$ cat src/rtl/reg_file_2w2r.sv
// Dual-write, dual-read register file with x0 hardwired to zero, optional
// write-to-read bypass and a post-reset sequencer that initialises every entry.
module reg_file_2w2r #(
  parameter int unsigned       DWIDTH  = 32,
  parameter int unsigned       MDEPTH  = 32,
  parameter int unsigned       AWIDTH  = 5,
  parameter bit                BYPASS  = 1'b1,
  parameter logic [DWIDTH-1:0] SP_INIT = DWIDTH'(32'h0000_0F00),
  parameter logic [DWIDTH-1:0] GP_INIT = DWIDTH'(32'h0000_0100)
) (
  input  logic              CLK,
  input  logic              RSTN,
  input  logic              WE0,
  input  logic [AWIDTH-1:0] WA0,
  input  logic [DWIDTH-1:0] WD0,
  input  logic              WE1,
  input  logic [AWIDTH-1:0] WA1,
  input  logic [DWIDTH-1:0] WD1,
  input  logic [AWIDTH-1:0] RA1,
  input  logic [AWIDTH-1:0] RA2,
  output logic [DWIDTH-1:0] RD1,
  output logic [DWIDTH-1:0] RD2,
  output logic              BUSY
);

  localparam logic [AWIDTH-1:0] LAST_IDX = AWIDTH'(MDEPTH - 1);
  localparam logic [AWIDTH-1:0] SP_IDX   = AWIDTH'(2);
  localparam logic [AWIDTH-1:0] GP_IDX   = AWIDTH'(3);

  typedef enum logic {
    ST_INIT = 1'b0,
    ST_RUN  = 1'b1
  } state_e;

  state_e              state_q, state_d;
  logic [AWIDTH-1:0]   cnt_q, cnt_d;
  logic                busy_q, busy_d;
  logic [DWIDTH-1:0]   rf_q [MDEPTH];

  logic                init_we_c;
  logic [DWIDTH-1:0]   init_wd_c;
  logic                we0_c;
  logic                we1_c;

  // State register; entries are never touched on a reset edge
  always_ff @(posedge CLK) begin
    if (!RSTN) begin
      state_q <= ST_INIT;
      cnt_q   <= '0;
      busy_q  <= 1'b1;
    end else begin
      state_q <= state_d;
      cnt_q   <= cnt_d;
      busy_q  <= busy_d;
    end
  end

  // Next-state: walk every entry once, then run
  always_comb begin
    state_d = state_q;
    cnt_d   = cnt_q;
    case (state_q)
      ST_INIT: begin
        if (cnt_q == LAST_IDX) begin
          state_d = ST_RUN;
          cnt_d   = '0;
        end else begin
          cnt_d = cnt_q + AWIDTH'(1);
        end
      end
      ST_RUN:  ;
      default: state_d = ST_INIT;
    endcase
    busy_d = (state_d == ST_INIT);
  end

  // Outputs: array write controls and combinational read ports
  always_comb begin
    init_we_c = 1'b0;
    init_wd_c = '0;
    we0_c     = 1'b0;
    we1_c     = 1'b0;
    case (state_q)
      ST_INIT: begin
        init_we_c = 1'b1;
        if (cnt_q == SP_IDX) begin
          init_wd_c = SP_INIT;
        end else if (cnt_q == GP_IDX) begin
          init_wd_c = GP_INIT;
        end
      end
      ST_RUN: begin
        we0_c = WE0 && (WA0 != '0);
        we1_c = WE1 && (WA1 != '0);
      end
      default: ;
    endcase

    // Port 1 is the younger writer, so it takes priority on the bypass path
    RD1 = '0;
    if (!busy_q && (RA1 != '0)) begin
      if (BYPASS && WE1 && (WA1 == RA1)) begin
        RD1 = WD1;
      end else if (BYPASS && WE0 && (WA0 == RA1)) begin
        RD1 = WD0;
      end else begin
        RD1 = rf_q[RA1];
      end
    end

    RD2 = '0;
    if (!busy_q && (RA2 != '0)) begin
      if (BYPASS && WE1 && (WA1 == RA2)) begin
        RD2 = WD1;
      end else if (BYPASS && WE0 && (WA0 == RA2)) begin
        RD2 = WD0;
      end else begin
        RD2 = rf_q[RA2];
      end
    end
  end

  // Storage array; port 1 is written last so it wins an address collision
  always_ff @(posedge CLK) begin
    if (RSTN) begin
      if (init_we_c) begin
        rf_q[cnt_q] <= init_wd_c;
      end
      if (we0_c) begin
        rf_q[WA0] <= WD0;
      end
      if (we1_c) begin
        rf_q[WA1] <= WD1;
      end
    end
  end

  assign BUSY = busy_q;

endmodule

$ cat config.mk
export PLATFORM = ihp-sg13g2
export DESIGN_NAME = reg_file_2w2r
export DESIGN_NICKNAME = d
export VERILOG_FILES = /design/src/rtl/reg_file_2w2r.sv
export SDC_FILE = /design/constraint.sdc
export NUM_CORES = 2
export LEC_CHECK = 0
export ABC_CLOCK_PERIOD_IN_PS = 3800
export BUFFER_PORTS_ARGS = -buffer_cell sg13g2_buf_2
export CAP_MARGIN = 20
export CORE_MARGIN = 20
export CORE_UTILIZATION = 40
export DETAILED_ROUTE_END_ITERATION = 12
export MAX_ROUTING_LAYER = Metal4
export PLACE_DENSITY_LB_ADDON = 0.05
export SETUP_SLACK_MARGIN = 0.02
export SLEW_MARGIN = 20
export SYNTH_ARGS = -nofsm -noshare
export SYNTH_HDL_FRONTEND = slang
export SYNTH_SLANG_ARGS = --single-unit
$ cat constraint.sdc
create_clock -name CLK -period 3.8 [get_ports CLK]
set_input_delay 0.76 -clock CLK [delete_from_list [all_inputs] [get_ports CLK]]
set_output_delay 0.76 -clock CLK [all_outputs]
set_load 0.02 [all_outputs]
==> flow_metrics.py <==
metrics = {
    "global_route": {
        "grt_max_degree": 17,
        "grt_pass1_wl_microns": 560000,
        "overflow": 0,
        "grt_usage_pct": 19.7,
        "grt_pass1_vias": 57100,
        "antenna_found_initial": 0,
    },
    "detailed_routing": {
        "drt-wirelength-per-cell_microns": 50.2,
        "top_layer": "Metal4",
        "drtPass1Iterations": 5,
        "wl_metal3_microns": 203000,
        "drt_wl_total_microns": 415000,
        "drc": 0,
        "drt-initial-drc-count": 4124,
        "via_per_inst": 6.94,
        "wl_metal2_microns": 196000,
        "ant_nets": 0,
        "via_count": 57300,
        "routed-wl-metal4_microns": 15900,
    },
    "timing": {
        "slew_headroom_pct": 46.3,
        "maxSlewViolCount": 0,
        "rsz0062_at_grt": "false",
        "hold_violations": 0,
        "fanout_violations": 1,
        "finalWorstPathRequiredPeriod_ns": 3.73,
        "fin_skew_ns": 0.0114,
        "worst_pin_slew_ns": 1.35,
        "timing.fmax_mhz": 268,
        "period_share_pct": 98.3,
        "setup_slack_ns": 0.0654,
        "setup_violations": 0,
    },
    "run_status": {
        "status": "complete, but fails checks",
        "failed_checks": "max-fanout violations",
    },
    "final_layout": {
        "drive_above_1_share_pct": 8.26,
        "final_cell_mix": "1205 x mux2_1, 1103 x nand2_1, 1031 x dfrbpq_1, 1031 x tiehi, 955 x o21ai_1",
        "fill_cells": 18400,
        "final_common_cell": "mux2_1",
        "fin_cells": 8257,
        "nets": 8345,
        "diodes": 0,
        "area_growth_pct": 12.2,
    },
    "floorplanning": {
        "core_area_sq_mm": 0.312,
        "pin_count": 153,
        "die_h_microns": 602,
        "chipWidth_microns": 602,
        "tap_cells": 0,
        "dieArea_sq_mm": 0.362,
        "rows": 147,
        "initial_utilization_pct": 40.5,
    },
    "pwr": {
        "p_int_w": 0.0225,
        "switchingPower_w": 0.00479,
        "clkPwrFrac_pct": 39.1,
        "pwr-share-comb_pct": 6.4,
        "sw_frac_of_total_pct": 17.6,
        "power-per-cell-area_mw_per_mm2": 192,
        "power_frac_seq_pct": 54.5,
        "leakagePower_nw": 11400,
        "peakVddDrop_mv": 5.46,
    },
    "synthesis": {
        "yosys_warnings": 1,
        "yosysSeqAreaShare_pct": 40.0,
        "synth_seq_cells": 1031,
        "syn_inst": 6647,
        "yosys.area.top_type_share_pct": 40.0,
        "yosys.area.top_type": "dfrbpq_1",
        "synth_area_sq_mm": 0.126,
        "syn_area_per_cell_sq_um": 19.0,
        "synth_area_leaders": "dfrbpq_1 40%, mux2_1 17%, mux4_1 12%",
        "ys_types": 39,
    },
    "worst_setup_path": {
        "rrSetupSlack_ns": 1.01,
        "required_ns": 3.04,
        "r2r_cells": 6,
        "crit_path_end_kind": "primary output",
        "cp-startpoint": "RA2[3]",
        "r2r_end": "rf_q[4][14]",
        "setup.worst_path.end": "RD2[3]",
        "crit_path_start_kind": "input port",
        "criticalPathCategory": "input port to primary output",
        "r2r_start": "state_q",
        "cp_max_fo": 7,
        "cp_data_arrival_time_ns": 2.97,
    },
    "placed_design": {
        "gp_congestion": 0.639,
        "post-place-ws_ns": -0.0466,
        "place_inst": 8076,
        "io_buffers": 152,
        "place.detailed.hpwl_microns": 325000,
    },
    "job": {
        "max-cap-violations": 0,
    },
    "cts": {
        "htreeDepth": 5,
        "numCtsBuffers": 178,
        "clkLatencyLatePin_ns": 0.43,
        "cts_buffer_depth": 4,
        "clock-sinks": 1031,
        "clk_pin_slew_ns": 0.03,
        "cts_tree": "built",
        "clockRootBuffer": "buf_16",
    },
    "worst_hold_path": {
        "min_path_type": "register to register",
    },
}
## registers in the layout, indices dropped and copies added, names as in the netlist
| register | flops |
|---|---|
| rf_q | 1024 |
| BUSY | 1 |
| cnt_q | 5 |
| state_q | 1 |
## synthesized netlist by cell type
| library cell | n |
|---|---|
| buf_8 | 150 |
| nor3_1 | 6 |
| nor4_2 | 2 |
| nand3b_1 | 7 |
| a21o_1 | 10 |
| inv_8 | 1 |
| mux2_1 | 1205 |
| dfrbpq_1 | 1031 |
| a21oi_2 | 6 |
| nor4_1 | 7 |
| buf_16 | 14 |
| inv_2 | 2 |
| and3_2 | 2 |
| xnor2_1 | 5 |
| xor2_1 | 18 |
| tiehi | 1 |
| nand2_1 | 1103 |
| a21o_2 | 1 |
| a22oi_1 | 191 |
| nand2b_1 | 9 |
| and4_1 | 4 |
| o21ai_1 | 955 |
| nor2_1 | 167 |
| nor2_2 | 4 |
| nand4_1 | 33 |
| buf_1 | 238 |
| a221oi_1 | 102 |
| buf_4 | 157 |
| buf_2 | 382 |
| mux4_1 | 412 |
| nor2b_1 | 17 |
| a21oi_1 | 203 |
| nand2_2 | 3 |
| and3_1 | 1 |
| nand3_1 | 70 |
| inv_1 | 36 |
| and2_1 | 80 |
| or2_1 | 2 |
| nor3_2 | 10 |
## stage by stage
stage	cell area, sq um	total power, W	utilization [%]	hold slack (ns)	TNS (ns)
after detailed placement	134000	0.0167	42.8	0.279	-0.0466
final	142000	0.0273	45.4	0.286	0
after CTS	142000	0.0272	45.4	0.286	0
after global placement	134000	0.0167	42.8	0.275	-0.0799
after global routing	142000	0.0278	45.4	0.298	0
after floorplan	134000	0.0162	-	0.259	0
## critical path: stages
cell and delay (ns):
buf_2 0.16, xor2_1 0.14, nor4_1 0.39, a22oi_1 0.35, and2_1 0.30, and4_1 0.15
nor4_2 0.44, buf_1 0.16, buf_2 0.10
## layer usage
layer	up-vias	global-route usage [%]
Metal1	27300	-
Metal2	28200	31.9
Metal3	1765	25.6
Metal4	0	0.309
Metal5	-	-
## power groups by stage
stage	combinational, W	sequential [W]	clock, W
detailed placement	0.00171	0.0150	0
finish	0.00175	0.0148	0.0107
global route	0.00184	0.0148	0.0111
CTS	0.00171	0.0148	0.0107
floorplan	0.00122	0.0149	0
global placement	0.00171	0.0150	0
## area by class of cell
| type | count | area, sq um | share of cell area, % |
|---|---|---|---|
| multi-input cells | 4635 | 64000 | 45.1 |
| flip-flops and latches | 1031 | 50500 | 35.6 |
| repair buffers | 1341 | 11400 | 8.07 |
| clock buffers | 179 | 8120 | 5.73 |
| tie cells | 1031 | 7480 | 5.28 |
| inverters | 39 | 229 | 0.161 |
| clock inverters | 1 | 5.44 | 0.00384 |
## kinds of logic (layout without fill, tap and decap cells)
| kind of cell | after synthesis | after routing | share of synthesized area (%) |
|---|---|---|---|
| other | 1 | 1031 | 0.00574 |
| xor gates and xnor gates | 23 | 23 | 0.264 |
| DFF | 1031 | 1031 | 40.0 |
| muxes | 1617 | 1617 | 29.7 |
| buffers and inverters | 980 | 1560 | 9.40 |
| AOI/OAI and AO/OA | 1468 | 1468 | 11.3 |
| and+or+nand+nor | 1527 | 1527 | 9.33 |
## how the worst min path moves through the flow
stage / from / to / slack (ns) / depth (start not counted)
2_1_floorplan: rf_q[0][18] / rf_q[0][18] / 0.26 / 2
3_3_place_gp: rf_q[0][3] / rf_q[0][3] / 0.27 / 1
3_5_place_dp: rf_q[0][25] / rf_q[0][25] / 0.28 / 1
4_1_cts: rf_q[0][25] / rf_q[0][25] / 0.29 / 1
5_1_grt: rf_q[0][1] / rf_q[0][1] / 0.30 / 1
6_report: rf_q[0][25] / rf_q[0][25] / 0.29 / 1
## repair_timing
action                                 4_1_cts  5_1_grt
hold buffers                                 0        0
gates resized for setup                      1        2
pin swaps                                    0        3
setup buffers                                0        1
setup endpoints to repair                    1        1
endpoints found under the hold margin        0        0
Note: power is estimated with default switching activity, not from simulation.
